Note: the PDK is modified. The flow below ran on IHP SG13G2 with a modified .lib file, in which the cells' delays, pin capacitances and power were randomly rescaled. The results are therefore not those of the original IHP SG13G2. The other PDK files (.lef, .gds, wire RC) are unchanged.

`src/rtl/roi_mask_writer.sv`:
```
// roi_mask_writer: streams the 112x112 ROI capture mask as 784 row-major 16-bit words.
// Optional ROI_MASK_INVERT_EN adds an invert input that complements every mask bit.
module roi_mask_writer #(
    parameter int RESOLUTION = 112,
    parameter int WORD_W     = 16,
    parameter int ADDR_W     = 10
) (
    input  logic              clk,
    input  logic              reset_n,
    input  logic              start,
    input  logic [6:0]        row_start,
    input  logic [6:0]        row_end,
    input  logic [6:0]        col_start,
    input  logic [6:0]        col_end,
`ifdef ROI_MASK_INVERT_EN
    input  logic              invert,
`endif
    input  logic              wr_ready,
    output logic              write_enable,
    output logic [ADDR_W-1:0] addr,
    output logic [WORD_W-1:0] data,
    output logic              busy,
    output logic              done,
    output logic              error
);
    localparam int         WPR       = RESOLUTION / WORD_W;
    localparam logic [6:0] LAST_ROW  = 7'(RESOLUTION - 1);
    localparam logic [2:0] LAST_WORD = 3'(WPR - 1);

    typedef enum logic [1:0] {IDLE, WRITE, DONE} state_t;

    state_t            r_state, w_next;
    logic [6:0]        r_row, r_rs, r_re, r_cs, r_ce;
    logic [6:0]        w_row, w_rs, w_re, w_cs, w_ce;
    logic [2:0]        r_word, w_word;
    logic              r_inv, w_inv, w_inv_in, r_err;
    logic              w_valid, w_accept, w_xfer, w_last;
    logic [ADDR_W-1:0] r_addr, w_addr;
    logic [WORD_W-1:0] r_data, w_data;

`ifdef ROI_MASK_INVERT_EN
    assign w_inv_in = invert;
`else
    assign w_inv_in = 1'b0;
`endif

    function automatic logic [WORD_W-1:0] f_mask(input logic [6:0] row, input logic [2:0] word,
                                                 input logic [6:0] rs, input logic [6:0] re,
                                                 input logic [6:0] cs, input logic [6:0] ce,
                                                 input logic inv);
        logic [7:0] col;
        for (int b = 0; b < WORD_W; b++) begin
            col = 8'(word) * 8'(WORD_W) + 8'(b);
            f_mask[b] = inv ^ (row >= rs && row <= re && col >= {1'b0, cs} && col <= {1'b0, ce});
        end
    endfunction

    // addr/data are precomputed for the position the next cycle will present, keeping them registered
    always_comb begin
        w_valid  = row_start <= LAST_ROW && row_end <= LAST_ROW && col_start <= LAST_ROW &&
                   col_end <= LAST_ROW && row_start <= row_end && col_start <= col_end;
        w_accept = start && r_state == IDLE && w_valid;
        w_xfer   = r_state == WRITE && wr_ready;
        w_last   = r_row == LAST_ROW && r_word == LAST_WORD;
        w_rs     = w_accept ? row_start : r_rs;
        w_re     = w_accept ? row_end   : r_re;
        w_cs     = w_accept ? col_start : r_cs;
        w_ce     = w_accept ? col_end   : r_ce;
        w_inv    = w_accept ? w_inv_in  : r_inv;
        w_row    = w_accept ? '0 : (w_xfer && !w_last && r_word == LAST_WORD) ? r_row + 7'd1 : r_row;
        w_word   = w_accept ? '0 : (w_xfer && !w_last) ? (r_word == LAST_WORD ? '0 : r_word + 3'd1) : r_word;
        w_next   = r_state == IDLE  ? (w_accept ? WRITE : IDLE) :
                   r_state == WRITE ? ((w_xfer && w_last) ? DONE : WRITE) : IDLE;
        w_addr   = w_next == WRITE ? ADDR_W'(w_row) * ADDR_W'(WPR) + ADDR_W'(w_word) : '0;
        w_data   = w_next == WRITE ? f_mask(w_row, w_word, w_rs, w_re, w_cs, w_ce, w_inv) : '0;
    end

    always_ff @(posedge clk or negedge reset_n) begin
        if (!reset_n) begin
            r_state <= IDLE;
            r_row   <= '0;
            r_word  <= '0;
            r_rs    <= '0;
            r_re    <= '0;
            r_cs    <= '0;
            r_ce    <= '0;
            r_inv   <= 1'b0;
            r_err   <= 1'b0;
            r_addr  <= '0;
            r_data  <= '0;
        end else begin
            r_state <= w_next;
            r_row   <= w_row;
            r_word  <= w_word;
            r_rs    <= w_rs;
            r_re    <= w_re;
            r_cs    <= w_cs;
            r_ce    <= w_ce;
            r_inv   <= w_inv;
            r_err   <= start && r_state == IDLE && !w_valid;
            r_addr  <= w_addr;
            r_data  <= w_data;
        end
    end

    assign write_enable = r_state == WRITE;
    assign busy         = r_state != IDLE;
    assign done         = r_state == DONE;
    assign error        = r_err;
    assign addr         = r_addr;
    assign data         = r_data;
endmodule

```
`config.mk`:
```
export PLATFORM = ihp-sg13g2
export DESIGN_NAME = roi_mask_writer
export DESIGN_NICKNAME = d
export VERILOG_FILES = /design/src/rtl/roi_mask_writer.sv
export SDC_FILE = /design/constraint.sdc
export NUM_CORES = 1
export LEC_CHECK = 0
export BUFFER_PORTS_ARGS = -buffer_cell sg13g2_buf_2
export CAP_MARGIN = 20
export CORE_MARGIN = 22
export CORE_UTILIZATION = 46
export CTS_BUF_LIST = sg13g2_buf_8 sg13g2_buf_16
export DETAILED_ROUTE_END_ITERATION = 8
export GPL_TIMING_DRIVEN = 0
export LIB_FILES = /design/modified/sg13g2_stdcell_typ_1p20V_25C.lib
export PLACE_DENSITY = 0.77
export SYNTH_ARGS = -nofsm -noshare
export SYNTH_HDL_FRONTEND = slang
export SYNTH_SLANG_ARGS = --single-unit
```
`constraint.sdc`:
```
create_clock -name clk -period 5.5 [get_ports clk]
set_input_delay 0.55 -clock clk [delete_from_list [all_inputs] [get_ports clk]]
set_output_delay 0.55 -clock clk [all_outputs]
set_load 0.02 [all_outputs]
```
`ihp-sg13g2_excerpts/config.mk`:
```
# Some lines of ihp-sg13g2/config.mk
# A value set with ?= is a default, which the design's own settings replace.
export DONT_USE_CELLS += \
sg13g2_lgcp_1 \
sg13g2_sighold \
sg13g2_slgcp_1 \
sg13g2_dfrbp_2
export IO_PLACER_V ?= Metal2
export IO_PLACER_H ?= Metal3
export MIN_ROUTING_LAYER    ?= Metal2
export MAX_ROUTING_LAYER    ?= Metal5
```
`ihp-sg13g2_excerpts/tech.lef`:
```
# Some lines of ihp-sg13g2/lef/sg13g2_tech.lef
LAYER Metal1
  TYPE ROUTING ;
  DIRECTION HORIZONTAL ;
  PITCH 0.42 ;
  WIDTH 0.16 ;
END Metal1
LAYER Metal2
  TYPE ROUTING ;
  DIRECTION VERTICAL ;
  PITCH 0.48 ;
  WIDTH 0.20 ;
END Metal2
LAYER Metal3
  TYPE ROUTING ;
  DIRECTION HORIZONTAL ;
  PITCH 0.42 ;
  WIDTH 0.20 ;
END Metal3
LAYER Metal4
  TYPE ROUTING ;
  DIRECTION VERTICAL ;
  PITCH 0.48 ;
  WIDTH 0.20 ;
END Metal4
LAYER Metal5
  TYPE ROUTING ;
  DIRECTION HORIZONTAL ;
  PITCH 0.42 ;
  WIDTH 0.20 ;
END Metal5
# Some lines of ihp-sg13g2/lef/sg13g2_stdcell.lef
SITE CoreSite
  CLASS CORE ;
  SIZE 0.48 BY 3.78 ;
END CoreSite
```
`ihp-sg13g2_excerpts/setRC.tcl`:
```
# Some lines of ihp-sg13g2/setRC.tcl
# kohm/um and pF/um, for estimates until the routed wires are extracted.
set_layer_rc -layer Metal2 -resistance 2.53519E-03 -capacitance 1.69121E-04
set_layer_rc -layer Metal3 -resistance 1.54329E-03 -capacitance 1.82832E-04
set_layer_rc -layer Metal4 -resistance 6.31424E-04 -capacitance 1.66454E-04
set_layer_rc -layer Metal5 -resistance 6.84051E-04 -capacitance 8.57431E-05
set_wire_rc -signal -resistance 2.07259E-03 -capacitance 1.73072E-04
set_wire_rc -clock -resistance 2.48603E-03 -capacitance 1.44812E-04
```
`ihp-sg13g2_excerpts/modified/cells.lib`:
```
/* Modified .lib (not the original IHP SG13G2 values) */
/* Excerpt of the modified library that the flow read. It holds, for a selection of cell families,
   the type with the most instances after synthesis of run 1. Some cells of the worst setup path
   after layout of run 1 are included. Delay tables are given for some arcs of that path, cut to the
   rows and columns near its slews and loads. Of an arc's conditions, only those that set its delay
   on the path are kept. Further tables are examples, with their first few index points only. Other
   cells, attributes and tables are omitted. */
/* /design/modified/sg13g2_stdcell_typ_1p20V_25C.lib (modified) */
library (sg13g2_stdcell_typ_1p20V_25C) {
  delay_model : table_lookup;
  capacitive_load_unit (1,pf);
  leakage_power_unit : "1pW";
  time_unit : "1ns";
  voltage_unit : "1V";
  nom_voltage : 1.2;
  power_lut_template (POWER_7x7ds1) {
    variable_1 : input_transition_time;
    variable_2 : total_output_net_capacitance;
  }
  lu_table_template (TIMING_DELAY_7x7ds1) {
    variable_1 : input_net_transition;
    variable_2 : total_output_net_capacitance;
  }
  power_lut_template (passive_POWER_7x1ds1) {
    variable_1 : input_transition_time;
  }
  cell (sg13g2_a21oi_1) {
    area : 9.072;
    cell_leakage_power : 116.767;
    pin (Y) {
      direction : "output";
      function : "!((A1*A2)+B1)";
    }
    pin (A1) {
      direction : "input";
      capacitance : 0.0029235;
    }
    pin (A2) {
      direction : "input";
      capacitance : 0.00295801;
    }
    pin (B1) {
      direction : "input";
      capacitance : 0.00279194;
    }
  }
  cell (sg13g2_a221oi_1) {
    area : 14.5152;
    pin (Y) {
      direction : "output";
      function : "!((A1*A2)+(B1*B2)+C1)";
      timing () {
        related_pin : "B1";
        timing_sense : negative_unate;
        timing_type : combinational;
        when : "(A1 * !A2 * B2 * !C1)";
        cell_fall (TIMING_DELAY_7x7ds1) {
          index_1 ("0.0966, 0.174, 0.3294, 0.6408, 1.263");
          index_2 ("0.001, 0.0234, 0.039");
          values ( \
            "0.110446, 0.2615, 0.354274", \
            "0.139153, 0.314915, 0.412489", \
            "0.179138, 0.400008, 0.51297", \
            "0.23457, 0.527814, 0.669939", \
            "0.306353, 0.70829, 0.895825" \
          );
        }
      }
    }
    pin (A1) {
      direction : "input";
      capacitance : 0.00287755;
    }
    pin (A2) {
      direction : "input";
      capacitance : 0.0029124;
    }
    pin (B1) {
      direction : "input";
      capacitance : 0.00283679;
    }
    pin (B2) {
      direction : "input";
      capacitance : 0.00292997;
    }
    pin (C1) {
      direction : "input";
      capacitance : 0.00277022;
    }
  }
  cell (sg13g2_and2_1) {
    area : 9.072;
    cell_leakage_power : 162.38;
    pin (X) {
      direction : "output";
      function : "(A*B)";
      timing () {
        related_pin : "A";
        timing_sense : positive_unate;
        timing_type : combinational;
        cell_rise (TIMING_DELAY_7x7ds1) {
          index_1 ("0.0186, 0.0966");
          index_2 ("0.001, 0.0234");
          values ( \
            "0.102098, 0.208026", \
            "0.15167, 0.259097" \
          );
        }
      }
    }
    pin (A) {
      direction : "input";
      capacitance : 0.00231373;
    }
    pin (B) {
      direction : "input";
      capacitance : 0.00230787;
    }
  }
  cell (sg13g2_buf_1) {
    area : 7.2576;
    cell_leakage_power : 158.856;
    pin (X) {
      direction : "output";
      function : "A";
    }
    pin (A) {
      direction : "input";
      capacitance : 0.00205968;
    }
  }
  cell (sg13g2_buf_2) {
    area : 9.072;
    pin (X) {
      direction : "output";
      function : "A";
      timing () {
        related_pin : "A";
        timing_sense : positive_unate;
        timing_type : combinational;
        cell_fall (TIMING_DELAY_7x7ds1) {
          index_1 ("0.0186, 0.0966, 0.174, 0.3294");
          index_2 ("0.001, 0.0468");
          values ( \
            "0.103781, 0.208366", \
            "0.165459, 0.272253", \
            "0.206009, 0.316042", \
            "0.263218, 0.381339" \
          );
        }
      }
    }
    pin (A) {
      direction : "input";
      capacitance : 0.00238353;
    }
  }
  cell (sg13g2_dfrbpq_1) {
    area : 48.9888;
    cell_leakage_power : 648.355;
    pin (Q) {
      direction : "output";
      function : "IQ";
      timing () {
        related_pin : "CLK";
        timing_sense : non_unate;
        timing_type : rising_edge;
        cell_rise (TIMING_DELAY_7x7ds1) {
          index_1 ("0.0186, 0.0966");
          index_2 ("0.001, 0.0234, 0.039");
          values ( \
            "0.251662, 0.356705, 0.426444", \
            "0.312152, 0.41812, 0.488046" \
          );
        }
      }
    }
    pin (CLK) {
      direction : "input";
      capacitance : 0.00290816;
      internal_power () {
        rise_power (passive_POWER_7x1ds1) {
          index_1 ("0.0186, 0.0966");
          values ( \
            "0.0125934, 0.012153" \
          );
        }
      }
    }
    pin (D) {
      direction : "input";
      capacitance : 0.0014906;
    }
    pin (RESET_B) {
      direction : "input";
      capacitance : 0.00534099;
    }
    ff (IQ,IQN) {
      clear : "RESET_B'";
      clocked_on : "CLK";
      next_state : "D";
    }
  }
  cell (sg13g2_inv_1) {
    area : 5.4432;
    cell_leakage_power : 89.4645;
    pin (Y) {
      direction : "output";
      function : "!(A)";
      timing () {
        related_pin : "A";
        timing_sense : negative_unate;
        timing_type : combinational;
        cell_rise (TIMING_DELAY_7x7ds1) {
          index_1 ("0.0186, 0.0966");
          index_2 ("0.001, 0.0234, 0.039");
          values ( \
            "0.0240607, 0.0993294, 0.14992", \
            "0.0466051, 0.149033, 0.20164" \
          );
        }
      }
    }
    pin (A) {
      direction : "input";
      capacitance : 0.0031542;
    }
  }
  cell (sg13g2_mux2_1) {
    area : 18.144;
    cell_leakage_power : 288.217;
    pin (X) {
      direction : "output";
      function : "(!S*A0)+(S*A1)";
      timing () {
        related_pin : "S";
        timing_sense : negative_unate;
        timing_type : combinational;
        when : "(A0 * !A1)";
        cell_fall (TIMING_DELAY_7x7ds1) {
          index_1 ("0.174, 0.3294");
          index_2 ("0.001, 0.0234");
          values ( \
            "0.21066, 0.282477", \
            "0.243922, 0.315842" \
          );
        }
      }
      internal_power () {
        related_pin : "S";
        rise_power (POWER_7x7ds1) {
          index_1 ("0.0186, 0.0966");
          index_2 ("0.001, 0.0234, 0.039");
          values ( \
            "0.0141598, 0.0147535, 0.0147964", \
            "0.0140173, 0.0145809, 0.014672" \
          );
        }
      }
    }
    pin (A0) {
      direction : "input";
      capacitance : 0.00211322;
    }
    pin (A1) {
      direction : "input";
      capacitance : 0.0021923;
    }
    pin (S) {
      direction : "input";
      capacitance : 0.00383824;
    }
  }
  cell (sg13g2_nand2_1) {
    area : 7.2576;
    cell_leakage_power : 72.3086;
    pin (Y) {
      direction : "output";
      function : "!(A*B)";
    }
    pin (A) {
      direction : "input";
      capacitance : 0.00291479;
    }
    pin (B) {
      direction : "input";
      capacitance : 0.0030079;
    }
  }
  cell (sg13g2_nand2_2) {
    area : 10.8864;
    pin (Y) {
      direction : "output";
      function : "!(A*B)";
      timing () {
        related_pin : "B";
        timing_sense : negative_unate;
        timing_type : combinational;
        cell_fall (TIMING_DELAY_7x7ds1) {
          index_1 ("0.3294, 0.6408");
          index_2 ("0.001, 0.0468");
          values ( \
            "0.131157, 0.380251", \
            "0.163723, 0.50172" \
          );
        }
      }
    }
    pin (A) {
      direction : "input";
      capacitance : 0.00564754;
    }
    pin (B) {
      direction : "input";
      capacitance : 0.00577026;
    }
  }
  cell (sg13g2_nor2_1) {
    area : 7.2576;
    cell_leakage_power : 100.337;
    pin (Y) {
      direction : "output";
      function : "!(A+B)";
    }
    pin (A) {
      direction : "input";
      capacitance : 0.00273661;
    }
    pin (B) {
      direction : "input";
      capacitance : 0.00262715;
    }
  }
  cell (sg13g2_nor4_1) {
    area : 10.8864;
    pin (Y) {
      direction : "output";
      function : "!(A+B+C+D)";
      timing () {
        related_pin : "A";
        timing_sense : negative_unate;
        timing_type : combinational;
        cell_rise (TIMING_DELAY_7x7ds1) {
          index_1 ("0.174, 0.3294");
          index_2 ("0.001, 0.0234");
          values ( \
            "0.176973, 0.47934", \
            "0.202742, 0.517617" \
          );
        }
      }
    }
    pin (A) {
      direction : "input";
      capacitance : 0.00268807;
    }
    pin (B) {
      direction : "input";
      capacitance : 0.0027027;
    }
    pin (C) {
      direction : "input";
      capacitance : 0.0026751;
    }
    pin (D) {
      direction : "input";
      capacitance : 0.00254933;
    }
  }
  cell (sg13g2_o21ai_1) {
    area : 9.072;
    cell_leakage_power : 126.64;
    pin (Y) {
      direction : "output";
      function : "!((A1+A2)*B1)";
      timing () {
        related_pin : "A2";
        timing_sense : negative_unate;
        timing_type : combinational;
        cell_rise (TIMING_DELAY_7x7ds1) {
          index_1 ("0.174, 0.3294, 0.6408");
          index_2 ("0.001, 0.0234");
          values ( \
            "0.201888, 0.533439", \
            "0.257286, 0.653775", \
            "0.339048, 0.845904" \
          );
        }
      }
      internal_power () {
        related_pin : "B1";
        rise_power (POWER_7x7ds1) {
          index_1 ("0.0186, 0.0966, 0.174");
          index_2 ("0.001, 0.0234");
          values ( \
            "0.00283087, 0.00368933", \
            "0.0025745, 0.00329479", \
            "0.00282236, 0.00305299" \
          );
        }
      }
    }
    pin (A1) {
      direction : "input";
      capacitance : 0.00330412;
    }
    pin (A2) {
      direction : "input";
      capacitance : 0.00327379;
    }
    pin (B1) {
      direction : "input";
      capacitance : 0.00314544;
    }
  }
  cell (sg13g2_or2_1) {
    area : 9.072;
    cell_leakage_power : 155.108;
    pin (X) {
      direction : "output";
      function : "(A+B)";
      timing () {
        related_pin : "A";
        timing_sense : positive_unate;
        timing_type : combinational;
        cell_rise (TIMING_DELAY_7x7ds1) {
          index_1 ("0.0186, 0.0966, 0.174");
          index_2 ("0.001, 0.0234, 0.039");
          values ( \
            "0.0783497, 0.170054, 0.230426", \
            "0.130007, 0.222439, 0.282884", \
            "0.163321, 0.256961, 0.31735" \
          );
        }
      }
    }
    pin (A) {
      direction : "input";
      capacitance : 0.00254281;
    }
    pin (B) {
      direction : "input";
      capacitance : 0.00236603;
    }
  }
  cell (sg13g2_xnor2_1) {
    area : 14.5152;
    cell_leakage_power : 245.406;
    pin (Y) {
      direction : "output";
      function : "!(A^B)";
      timing () {
        related_pin : "B";
        timing_sense : positive_unate;
        timing_type : combinational;
        when : "A";
        cell_fall (TIMING_DELAY_7x7ds1) {
          index_1 ("0.174, 0.3294");
          index_2 ("0.001, 0.0234");
          values ( \
            "0.16342, 0.287634", \
            "0.202467, 0.330138" \
          );
        }
      }
    }
    pin (A) {
      direction : "input";
      capacitance : 0.00522826;
    }
    pin (B) {
      direction : "input";
      capacitance : 0.00473213;
    }
  }
}
```
(results with the modified .lib)
==> The excerpt's cells in the synthesized netlist of run 1 <==
{ "synth_cell_usage": {"columns": ["cell", "n", "total_area_um2"], "rows": [
  ["dfrbpq_1", 68, 3331.2],
  ["nor2_1", 66, 479.0],
  ["o21ai_1", 61, 553.4],
  ["nand2_1", 53, 384.7],
  ["mux2_1", 50, 907.2],
  ["a21oi_1", 47, 426.4],
  ["buf_1", 37, 268.5],
  ["inv_1", 31, 168.7],
  ["xnor2_1", 23, 333.8],
  ["a221oi_1", 16, 232.2],
  ["nor4_1", 13, 141.5],
  ["and2_1", 13, 117.9],
  ["buf_2", 10, 90.7],
  ["or2_1", 10, 90.7],
  ["nand2_2", 3, 32.7],
  ["other types (17)", 181, 1901.1],
  ["all cells", 682, 9459.9]
]} }

==> Cell delays on the worst setup path of the routed design of run 1 <==
Loads are pin plus wire capacitance. Wire resistance can move a delay away from a plain table lookup.
{ "layout_path_start": {"path_type": "reg2reg", "launch_clk_at_ns": 0.5102} }
{ "layout_path_arcs": {"columns": ["cell", "arc", "edges", "wire_delay_in_ns", "in_slew_ns", "fanout", "load_pF", "arc_delay_ns", "out_arrival_ns"], "rows": [
  ["dfrbpq_1", "CLK to Q", "rise to rise", 0.0000, 0.0531, 1, 0.0039, 0.2922, 0.8024],
  ["buf_4", "A to X", "rise to rise", 0.0000, 0.0445, 2, 0.0079, 0.1536, 0.9561],
  ["buf_1", "A to X", "rise to rise", 0.0000, 0.0452, 8, 0.0336, 0.2639, 1.2200],
  ["nand3b_1", "C to Y", "rise to fall", 0.0004, 0.2421, 1, 0.0033, 0.1933, 1.4138],
  ["buf_2", "A to X", "fall to fall", 0.0000, 0.1085, 3, 0.0219, 0.2203, 1.6341],
  ["buf_1", "A to X", "fall to fall", 0.0005, 0.0804, 8, 0.0427, 0.3026, 1.9372],
  ["o21ai_1", "A1 to Y", "fall to rise", 0.0008, 0.2330, 1, 0.0035, 0.2673, 2.2053],
  ["a221oi_1", "B1 to Y", "rise to fall", 0.0000, 0.2000, 2, 0.0083, 0.2060, 2.4113],
  ["buf_2", "A to X", "fall to fall", 0.0000, 0.1970, 3, 0.0159, 0.2506, 2.6619],
  ["buf_1", "A to X", "fall to fall", 0.0000, 0.0713, 8, 0.0385, 0.2798, 2.9417],
  ["xnor2_1", "B to Y", "fall to fall", 0.0007, 0.2114, 1, 0.0041, 0.1900, 3.1324],
  ["nor4_1", "D to Y", "fall to rise", 0.0000, 0.0824, 3, 0.0159, 0.3037, 3.4362],
  ["a221oi_1", "B1 to Y", "rise to fall", 0.0002, 0.3525, 1, 0.0047, 0.2207, 3.6571],
  ["o21ai_1", "A2 to Y", "fall to rise", 0.0000, 0.1793, 3, 0.0201, 0.4888, 4.1459],
  ["nand2_2", "B to Y", "rise to fall", 0.0002, 0.4451, 3, 0.0152, 0.2306, 4.3767],
  ["buf_1", "A to X", "fall to fall", 0.0001, 0.1558, 8, 0.0317, 0.3005, 4.6774],
  ["nor4_1", "A to Y", "fall to rise", 0.0008, 0.1780, 1, 0.0072, 0.2616, 4.9398],
  ["mux2_1", "S to X", "rise to fall", 0.0001, 0.2034, 1, 0.0023, 0.2212, 5.1611]
]} }
{ "layout_path_end": {"arrival_ns": 5.1611, "required_ns": 5.8339, "slack_ns": 0.6728} }

(results with the modified .lib)
==> summary.md, run 1 <==
| Metric | Value |
|---|---|
| Result of the run | `finished with violations` |
| Failing checks | `max-fanout violations` |
| Core area | `20000 um2` |
| Total cell area at the placement stage | `10300 um2` |
| Port Buf Inserts | `55` |
| Placer's final routability congestion estimate | `0.525` |
| Total of warnings raised by yosys | `1` |
| Number of sinks driven by the clock tree | `68` |
| Synth top cells by count | `sg13g2_dfrbpq_1 (68), sg13g2_nor2_1 (66), sg13g2_o21ai_1 (61), sg13g2_nand2_1 (53), sg13g2_mux2_1 (50)` |
| Worst R2R Path Depth | `17` |
| Leakage power figure | `767 nW` |
| Hold slack | `338 ps` |
| Number of filler instances in the final layout | `1146` |
| Global-route wire length before repair | `34100 um` |
| Switching share of power | `0.285` |
| CP Data Arrival Time | `5160 ps` |
| Maximum ir drop on the vdd rail | `4.45 mV` |
| DRC errors left | `0` |
| Hold buffer count at CTS | `0` |
| Clock tree from TritonCTS | `built` |
| Max Root-Sink Buffers | `2` |
| Sequential share of power | `0.350` |
| Final hold violation count | `0` |
| Clock buffers created by TritonCTS | `17` |
| Clk_skew | `8.87 ps` |
| Number of placed instances, taps included | `780` |
| Synth cell types | `32` |
| Largest net degree at the start of global routing | `17` |
| Width of the die | `187 um` |
| Sum of net half-perimeters after detailed placement | `17300 um` |
| First-pass iteration count of the detailed router | `4` |
| Combinational Power Share | `0.408` |
| Clock network power share | `0.242` |
| GRT Resource Usage Total | `0.0816` |
| Top_reg_cell synth | `sg13g2_dfrbpq_1` |
| Global route total overflow | `0` |
| Cell mode on critical path | `sg13g2_buf_1` |
| Clock transition time at the flip-flop clock pins of the worst setup and hold paths | `50 ps` |
| Number of nets at the end of the flow | `831` |
| RSZ-0062 raised after global routing | `false` |
| Cell area after layout | `11100 um2` |
| Reported max-cap violation count | `0` |
| Class of the worst hold path | `in2reg` |
| Total inserted antenna cells | `0` |
| Switch Pwr | `0.942 mW` |
| Via count of the first global-routing pass | `5269` |
| Buffer count from post-CTS setup fixing | `0` |
| Number of resized instances in the post-cts repair step | `0` |
| Final antenna-violating net count | `0` |
| Internal Power | `2.37 mW` |
| Finished Layout Cells | `809` |
| Post-Syn Area per Cell | `13.9 um2` |
| Number of H-tree levels | `4` |
| Minimum period implied by the final worst setup slack | `4830 ps` |
| Max-slew violations | `0` |
| Buffer cell driving the clock tree root | `sg13g2_buf_8` |
| Worst hold path depth | `2` |
| Die ar. | `35100 um2` |
| Setup TNS after final layout | `0 ps` |
| Required time of the critical path | `5830 ps` |
| Most repeated cell in the gate-level netlist after synthesis | `sg13g2_dfrbpq_1` |
| Vert. Die Dim | `187 um` |
| Fmax | `0.207 GHz` |
| Number of tap cells added at floorplan | `0` |
| Starting density of the core | `0.473` |
| Max-fanout violation count | `1` |
| Rel. slew slack | `0.766` |
| Seq. cell area | `3330 um2` |
| Ports placed on the boundary | `62` |
| Cell types occupying the most area after synthesis | `sg13g2_dfrbpq_1 (35%), sg13g2_mux2_1 (9.6%), sg13g2_o21ai_1 (5.8%)` |
| Vias per inst | `6.79` |
| Maximum fanout along the worst path | `8` |
| Area occupied by multi-input gates | `5480 um2` |
| Final wirelength | `21900 um` |
| Power per cell area | `298 nW/um2` |
| Final critical-path share of the clock period | `0.878` |
| Setup crit end kind | `flop` |
| Sequential share of the synthesized area | `0.352` |
| Area leader, netlist | `sg13g2_dfrbpq_1` |
| Total vias in the final route | `5491` |
| Top-area cell type share of the netlist area | `0.352` |
| DR WL/cell | `27.0 um` |
| Total number of placement rows | `37` |
| CP Class | `reg2reg` |
| Number of antenna violations at the first check in global routing | `0` |
| Delay contributed by the slowest stage of the critical path | `490 ps` |
| Cell-by-cell trace of the critical path | `buf_4 -> buf_1 -> nand3b_1 -> buf_2 -> buf_1 -> o21ai_1 -> a221oi_1 -> buf_2 -> buf_1 -> xnor2_1 -> nor4_1 -> a221oi_1 -> o21ai_1 -> nand2_2 -> buf_1 -> nor4_1 -> mux2_1` |
| Number of violations reported at the end of detailed-routing iteration 0 | `436` |
| CP max-delay cell | `sg13g2_o21ai_1` |
| Endpoints failing setup | `0` |
| Gate Count Post-Synth | `682` |
| Share of cells above drive strength 1 | `0.116` |
| Net count after synthesis | `714` |
| Worst skew pair latency | `520 ps` |
| Signed area change from the synthesized netlist to the final layout | `17.2%` |
| Flops & latches, synth | `68` |
| Transition time at the pin with the least slew margin | `587 ps` |
| Kind of launch point of the worst setup path | `flop` |
| End-of-flow core utilization | `0.554` |
| Syn Std Cell Area | `9460 um2` |
## final cells by class
| type | count | area share |
|---|---|---|
| timing repair buffer | 98 | 0.0732 |
| clock inverter | 12 | 0.00589 |
| sequential | 68 | 0.300 |
| clock buffer | 17 | 0.0676 |
| multi-input combinational | 528 | 0.495 |
| inverter | 32 | 0.0159 |
| buffer | 54 | 0.0424 |
## metal layers
layer / GRT usage / wire, um
Metal3: 0.132 / 9840
Metal4: 0.00214 / 1260
Metal2: 0.200 / 10700
Metal5: 0 / 24
## cells in the final DEF, fill, tap and decap left out, types with 16 or more instances in the layout
cell,count
sg13g2_buf_1,80
sg13g2_nand2_1,53
sg13g2_xnor2_1,23
sg13g2_inv_1,43
sg13g2_nand3_1,29
sg13g2_buf_2,65
sg13g2_nor3_1,30
sg13g2_o21ai_1,61
sg13g2_buf_16,16
sg13g2_nand2b_1,19
sg13g2_mux2_1,50
sg13g2_dfrbpq_1,68
sg13g2_nor2b_1,28
sg13g2_a21oi_1,47
sg13g2_a221oi_1,16
sg13g2_nor2_1,66
## cell families (layout without fill, tap and decap cells)
kind of cell | after synthesis | in the layout | share of synthesized area
compound gates | 150 | 150 | 0.161
xor+xnor | 30 | 30 | 0.0460
buf+inv | 86 | 213 | 0.0683
flops | 68 | 68 | 0.352
mux | 50 | 50 | 0.0959
simple gates | 298 | 298 | 0.277
## state kept, by name (all words and copies together) (netlist names)
register,flops
r_rs,7
r_state,2
addr,10
r_row,7
data,16
r_cs,7
r_inv,1
r_re,7
r_word,3
error,1
r_ce,7
## power groups by stage
| stage | clock network (mW) | registers, mW | logic [mW] |
|---|---|---|---|
| detailed placement | 0 | 1.17 | 1.32 |
| finish | 0.801 | 1.16 | 1.35 |
| global route | 0.831 | 1.17 | 1.46 |
| floorplan | 0 | 1.19 | 0.946 |
| CTS | 0.810 | 1.16 | 1.33 |
| global placement | 0 | 1.17 | 1.25 |
## critical path, delay by kind of cell (launching register included)
family / cells / cell delay [ps]
flip-flops: 1 / 290
buffers and inverters: 7 / 1760
multiplexers: 1 / 220
XOR/XNOR: 1 / 190
AND/OR/NAND/NOR: 4 / 980
AO/OA/AOI/OAI: 4 / 1190
## per-stage QoR
stage | total power, mW | worst slack [ps]
3_3_place_gp | 2.42 | 1390
4_1_cts | 3.30 | 776
3_5_place_dp | 2.50 | 421
5_1_grt | 3.46 | 261
2_1_floorplan | 2.14 | 2100
6_report | 3.31 | 673
## final timing paths
kind,start,endpoint,slack (ps)
setup / recovery,r_row[6],data[6],670
hold / removal,row_end[3],r_re[3],340
setup reg to reg,r_row[6],data[6],670
hold reg to reg,r_inv,r_inv,440
max in group asynchronous,reset_n,data[0],3280
min in group asynchronous,reset_n,r_state[0],1150
(Power assumes the default switching activity.)
==> inputs of run 2 (changes only) <==
--- a/config.mk
+++ b/config.mk
@@ -8,12 +8,12 @@
 export BUFFER_PORTS_ARGS = -buffer_cell sg13g2_buf_2
 export CAP_MARGIN = 20
 export CORE_MARGIN = 22
-export CORE_UTILIZATION = 46
+export CORE_UTILIZATION = 43
 export CTS_BUF_LIST = sg13g2_buf_8 sg13g2_buf_16
 export DETAILED_ROUTE_END_ITERATION = 8
 export GPL_TIMING_DRIVEN = 0
 export LIB_FILES = /design/modified/sg13g2_stdcell_typ_1p20V_25C.lib
-export PLACE_DENSITY = 0.77
+export PLACE_DENSITY = 0.74
 export SYNTH_ARGS = -nofsm -noshare
 export SYNTH_HDL_FRONTEND = slang
 export SYNTH_SLANG_ARGS = --single-unit
(results with the modified .lib)
==> summary.md, run 2 (synthesized netlist as in run 1, its figures left out) <==
| Metric | Value |
|---|---|
| Transition time at the pin with the least slew margin | `507 ps` |
| Rel. slew slack | `0.798` |
| Vert. Die Dim | `192 um` |
| Clock transition time at the flip-flop clock pins of the worst setup and hold paths | `50 ps` |
| Clock tree from TritonCTS | `built` |
| Hold buffer count at CTS | `0` |
| Maximum ir drop on the vdd rail | `5.89 mV` |
| Metal3 WL post-DR | `10200 um` |
| Leakage power figure | `905 nW` |
| Starting density of the core | `0.434` |
| Total inserted antenna cells | `0` |
| Core area | `21800 um2` |
| Finished Layout Cells | `809` |
| Routed Metal2 length | `10300 um` |
| Number of violations reported at the end of detailed-routing iteration 0 | `424` |
| GRT Resource Usage Total | `0.0793` |
| Required time of the critical path | `5840 ps` |
| DR WL/cell | `26.4 um` |
| Largest net degree at the start of global routing | `17` |
| Vias per inst | `6.62` |
| Buffer cell driving the clock tree root | `sg13g2_buf_8` |
| Number of antenna violations at the first check in global routing | `0` |
| Global route total overflow | `0` |
| Hold Path Sink | `r_re[4]` |
| Class of the worst hold path | `in2reg` |
| Register-to-register setup slack | `570 ps` |
| Top Family by Delay on Critical Path | `buffers and inverters` |
| Final hold violation count | `0` |
| Result of the run | `finished with violations` |
| Failing checks | `max-fanout violations` |
| CP Class | `reg2reg` |
| Maximum fanout along the worst path | `8` |
| Share of cells above drive strength 1 | `0.116` |
| Number of nets at the end of the flow | `831` |
| Most used cells in the layout excluding fill and tap cells | `sg13g2_buf_1 (80), sg13g2_dfrbpq_1 (68), sg13g2_nor2_1 (66)` |
| CP max-delay cell | `sg13g2_o21ai_1` |
| Port Buf Inserts | `55` |
| Leading cell type in the layout, fill and taps excluded | `sg13g2_buf_1` |
| Reg2reg start | `r_row[6]` |
| Fmax | `0.203 GHz` |
| Endpoints failing setup | `0` |
| Worst hold path depth | `2` |
| Final critical-path share of the clock period | `0.897` |
| Max Root-Sink Buffers | `2` |
| DRC errors left | `0` |
| Number of resized instances in the post-cts repair step | `0` |
| Worst R2R Path Depth | `17` |
| Cell mode on critical path | `sg13g2_buf_1` |
| Total power of the final layout | `3.29 mW` |
| WP buf/inv | `7` |
| Delay contributed by the slowest stage of the critical path | `440 ps` |
| Signed area change from the synthesized netlist to the final layout | `17.2%` |
| Metal4 Routed Length | `895 um` |
| Number of tap cells added at floorplan | `0` |
| Die ar. | `37000 um2` |
| Setup crit end kind | `flop` |
| Number of H-tree levels | `4` |
| Clk_skew | `10.8 ps` |
| Cell-by-cell trace of the critical path | `buf_4 -> buf_1 -> nand3b_1 -> buf_2 -> buf_1 -> o21ai_1 -> a221oi_1 -> buf_2 -> buf_1 -> nor2b_1 -> o21ai_1 -> a221oi_1 -> o21ai_1 -> nand2_2 -> buf_1 -> nor4_1 -> mux2_1` |
| Kind of launch point of the worst setup path | `flop` |
| Final wirelength | `21400 um` |
| Number of flip-flops under the largest register name | `16` |
| Global-route wire length before repair | `33700 um` |
| Number of sinks driven by the clock tree | `68` |
| Hold slack | `322 ps` |
| Total number of placement rows | `39` |
| Max-slew violations | `0` |
| CP Data Arrival Time | `5280 ps` |
| Clock buffers created by TritonCTS | `17` |
| Buffer count from post-CTS setup fixing | `0` |
| Placer's final routability congestion estimate | `0.531` |
| RSZ-0062 raised after global routing | `false` |
| Width of the die | `192 um` |
| Via count of the first global-routing pass | `5256` |
| Number of placed instances, taps included | `780` |
| Worst skew pair latency | `530 ps` |
| Power per cell area | `297 nW/um2` |
| Setup TNS after final layout | `0 ps` |
| Sum of net half-perimeters after detailed placement | `16700 um` |
| Reported max-cap violation count | `0` |
| Startpoint of the worst hold path | `row_end[4]` |
| Worst R2R End | `data[6]` |
| First-pass iteration count of the detailed router | `6` |
| Total vias in the final route | `5356` |
| Max-fanout violation count | `1` |
| Ports placed on the boundary | `62` |
| Final antenna-violating net count | `0` |
| Minimum period implied by the final worst setup slack | `4930 ps` |
-- run 2: cell counts in the layout (fill, tap and decap cells not counted) --
Identical to the previous run, type by type.
-- run 2: area by class of cell --
cell class	instances	area [um2]
flip-flops and latches	68	3330
plain buffers	54	470
multi-input cells	528	5480
inverters	32	176
clock inverters	12	65.3
fillers	1276	10700
repair buffers	98	811
clock buffers	17	749
-- run 2: per-layer routing --
layer / GRT usage / vias to the layer above / share of wire
Metal4: 0.00110 / 2 / 0.042
Metal5: 0 / - / 0.00042
Metal3: 0.131 / 188 / 0.47
Metal2: 0.192 / 2486 / 0.48
Metal1: - / 2680 / -
-- run 2: worst max-delay path by stage --
stage,from,endpoint,slack (ps),cells past startpoint
2_1_floorplan,wr_ready,addr[8],2100,15
3_3_place_gp,wr_ready,data[6],1340,15
3_5_place_dp,col_end[3],data[8],460,17
4_1_cts,r_row[6],data[6],680,17
5_1_grt,r_row[6],data[6],70,17
6_report,r_row[6],data[6],570,17
-- run 2: metrics by stage --
stage / setup WS (ps) / area [um2] / util
after floorplan: 2100 / 9460 / -
after global placement: 1340 / 9960 / 0.457
after detailed placement: 456 / 10300 / 0.471
after CTS: 680 / 11100 / 0.509
after global routing: 71.0 / 11100 / 0.509
final: 568 / 11100 / 0.509
-- run 2: power by group --
| part | switching, mW | total, mW | internal [mW] |
|---|---|---|---|
| Sequential | 0.0708 | 1.16 | 1.08 |
| Combinational | 0.672 | 1.34 | 0.666 |
| Clock | 0.182 | 0.799 | 0.617 |
| Total | 0.924 | 3.29 | 2.37 |
==> inputs of run 3 (changes only) <==
--- a/config.mk
+++ b/config.mk
@@ -7,13 +7,15 @@
 export LEC_CHECK = 0
 export BUFFER_PORTS_ARGS = -buffer_cell sg13g2_buf_2
 export CAP_MARGIN = 20
+export CELL_PAD_IN_SITES_DETAIL_PLACEMENT = 1
+export CELL_PAD_IN_SITES_GLOBAL_PLACEMENT = 1
 export CORE_MARGIN = 22
-export CORE_UTILIZATION = 43
+export CORE_UTILIZATION = 42
 export CTS_BUF_LIST = sg13g2_buf_8 sg13g2_buf_16
 export DETAILED_ROUTE_END_ITERATION = 8
 export GPL_TIMING_DRIVEN = 0
 export LIB_FILES = /design/modified/sg13g2_stdcell_typ_1p20V_25C.lib
-export PLACE_DENSITY = 0.74
+export PLACE_DENSITY = 0.9
 export SYNTH_ARGS = -nofsm -noshare
 export SYNTH_HDL_FRONTEND = slang
 export SYNTH_SLANG_ARGS = --single-unit
==> constraint.sdc (replaced) <==
create_clock -name clk -period 4.2 [get_ports clk]
set_input_delay 0.42 -clock clk [delete_from_list [all_inputs] [get_ports clk]]
set_output_delay 0.42 -clock clk [all_outputs]
set_load 0.02 [all_outputs]
(results with the modified .lib)
==> summary.md, run 3 (synthesized netlist as in run 1, its figures left out) <==
| Metric | Value |
|---|---|
| Starting density of the core | `0.429` |
| Sum of net half-perimeters after detailed placement | `18800 um` |
| Maximum fanout along the worst path | `8` |
| Post-Place Worst Slack | `-893 ps` |
| Most used cells in the layout excluding fill and tap cells | `sg13g2_buf_1 (101), sg13g2_buf_2 (77), sg13g2_dfrbpq_1 (65)` |
| Global route total overflow | `0` |
| Core area | `22100 um2` |
| Number of nets at the end of the flow | `881` |
| Total number of placement rows | `39` |
| Port Buf Inserts | `55` |
| Global-route wire length before repair | `40300 um` |
| Rel. slew slack | `0.785` |
| Required time of the critical path | `4540 ps` |
| Minimum period implied by the final worst setup slack | `4330 ps` |
| End-of-flow core utilization | `0.540` |
| Total power of the final layout | `4.79 mW` |
| Max Root-Sink Buffers | `2` |
| Die ar. | `37700 um2` |
| Final antenna-violating net count | `0` |
| Total cell area at the placement stage | `10300 um2` |
| CP Data Arrival Time | `4660 ps` |
| CP Launch Point | `r_row[0]` |
| Power per cell area | `401 nW/um2` |
| Share of cells above drive strength 1 | `0.168` |
| Hold Path Sink | `r_re[4]` |
| Signed area change from the synthesized netlist to the final layout | `26.0%` |
| Clock transition time at the flip-flop clock pins of the worst setup and hold paths | `60 ps` |
| DR WL/cell | `34.4 um` |
| Clock buffers created by TritonCTS | `17` |
| Result of the run | `finished with violations` |
| Worst R2R End | `data[8]` |
| Final hold violation count | `0` |
| CP Class | `reg2reg` |
| Number of flip-flops under the largest register name | `16` |
| Failing checks | `max-fanout violations, negative setup slack` |
| Final critical-path share of the clock period | `1.03` |
| Worst skew pair latency | `520 ps` |
| Number of tap cells added at floorplan | `0` |
| Clk_skew | `6.72 ps` |
| Register-to-register setup slack | `-130 ps` |
| Placer's final routability congestion estimate | `0.524` |
| Leading cell type in the layout, fill and taps excluded | `sg13g2_buf_1` |
| Transition time at the pin with the least slew margin | `539 ps` |
| Setup crit end kind | `flop` |
| Number of placed instances, taps included | `781` |
| Vert. Die Dim | `194 um` |
| Clock tree from TritonCTS | `built` |
| Setup TNS after final layout | `-438 ps` |
| Final wirelength | `29500 um` |
| Via count of the first global-routing pass | `5721` |
| Total inserted antenna cells | `0` |
| Class of the worst hold path | `in2reg` |
| Number of violations reported at the end of detailed-routing iteration 0 | `552` |
| GRT Resource Usage Total | `0.0941` |
| Vias per inst | `7.08` |
| Width of the die | `194 um` |
| Finished Layout Cells | `859` |
| Maximum ir drop on the vdd rail | `7.50 mV` |
| Largest net degree at the start of global routing | `17` |
| RSZ-0062 raised after global routing | `true` |
| Total vias in the final route | `6078` |
| Number of H-tree levels | `4` |
| Max-fanout violation count | `1` |
| Worst hold path depth | `2` |
| Hold slack | `196 ps` |
| Worst R2R Path Depth | `16` |
| Number of antenna violations at the first check in global routing | `0` |
| Leakage power figure | `768 nW` |
| Ports placed on the boundary | `62` |
| Final WS setup | `-125 ps` |
| Number of sinks driven by the clock tree | `68` |
| Max-slew violations | `0` |
| Cell area after layout | `11900 um2` |
| Buffer cell driving the clock tree root | `sg13g2_buf_8` |
| Startpoint of the worst hold path | `row_end[4]` |
| Kind of launch point of the worst setup path | `flop` |
| Endpoints failing setup | `9` |
| Reg2reg start | `r_row[0]` |
| Reported max-cap violation count | `0` |
| DRC errors left | `0` |
| First-pass iteration count of the detailed router | `4` |
| Fmax | `0.231 GHz` |
==> run 3: changes by cell type in the layout (fill, tap and decap cells not counted), moves of 3 or more <==
cell and change:
sg13g2_buf_2 +12, sg13g2_buf_16 +4, sg13g2_dfrbpq_2 +3, sg13g2_nor4_1 -6, sg13g2_nor4_2 +6, sg13g2_buf_4 +4, sg13g2_buf_1 +21, sg13g2_nor2_1 -3
sg13g2_buf_8 +9, sg13g2_dfrbpq_1 -3, sg13g2_nor2_2 +3
==> run 3: area by class of cell <==
cell class | instances | area, um2
Clock inverter | 12 | 65.3
Buffer | 50 | 552
Multi-Input combinational cell | 528 | 5600
Fill cell | 1548 | 10200
Sequential cell | 68 | 3340
Clock buffer | 17 | 749
Timing Repair Buffer | 152 | 1440
Inverter | 32 | 176
==> run 3: worst max path at each step <==
stage | endpoint | slack (ps) | cells past startpoint
finish | data[8] | -130 | 16
global route | data[8] | -400 | 18
CTS | data[6] | 20 | 17
detailed placement | data[13] | -890 | 17
global placement | data[6] | 100 | 14
floorplan | addr[8] | 920 | 14
==> run 3: per-layer routing <==
metal,vias to the layer above,routed length [um],track usage
Metal5,-,62,0.000379
Metal4,7,2160,0.00410
Metal3,322,12000,0.138
Metal2,2971,15300,0.247
Metal1,2778,-,-
==> run 3: critical path: stages, from the launching register on <==
cell	delay, ps
sg13g2_dfrbpq_2	370
sg13g2_buf_8	180
sg13g2_buf_4	220
sg13g2_nand4_1	320
sg13g2_o21ai_1	320
sg13g2_a221oi_1	240
sg13g2_buf_2	250
sg13g2_buf_4	200
sg13g2_xnor2_1	160
sg13g2_nor4_2	270
sg13g2_a221oi_1	200
sg13g2_o21ai_1	320
sg13g2_buf_1	230
sg13g2_buf_1	170
sg13g2_buf_1	220
sg13g2_nand4_1	280
sg13g2_mux2_1	210
==> run 3: report_power, final <==
part,total [mW],switching [mW],internal (mW)
registers,1.54,0.114,1.42
logic,2.19,1.10,1.09
clock network,1.06,0.248,0.807
total,4.79,1.47,3.32
==> run 3: what timing repair did <==
item	CTS	global route
pin swaps	12	36
endpoints found under the setup margin	23	46
endpoints found under the hold margin	0	0
hold buffers	0	0
resized for setup	30	50
setup buffers	14	39
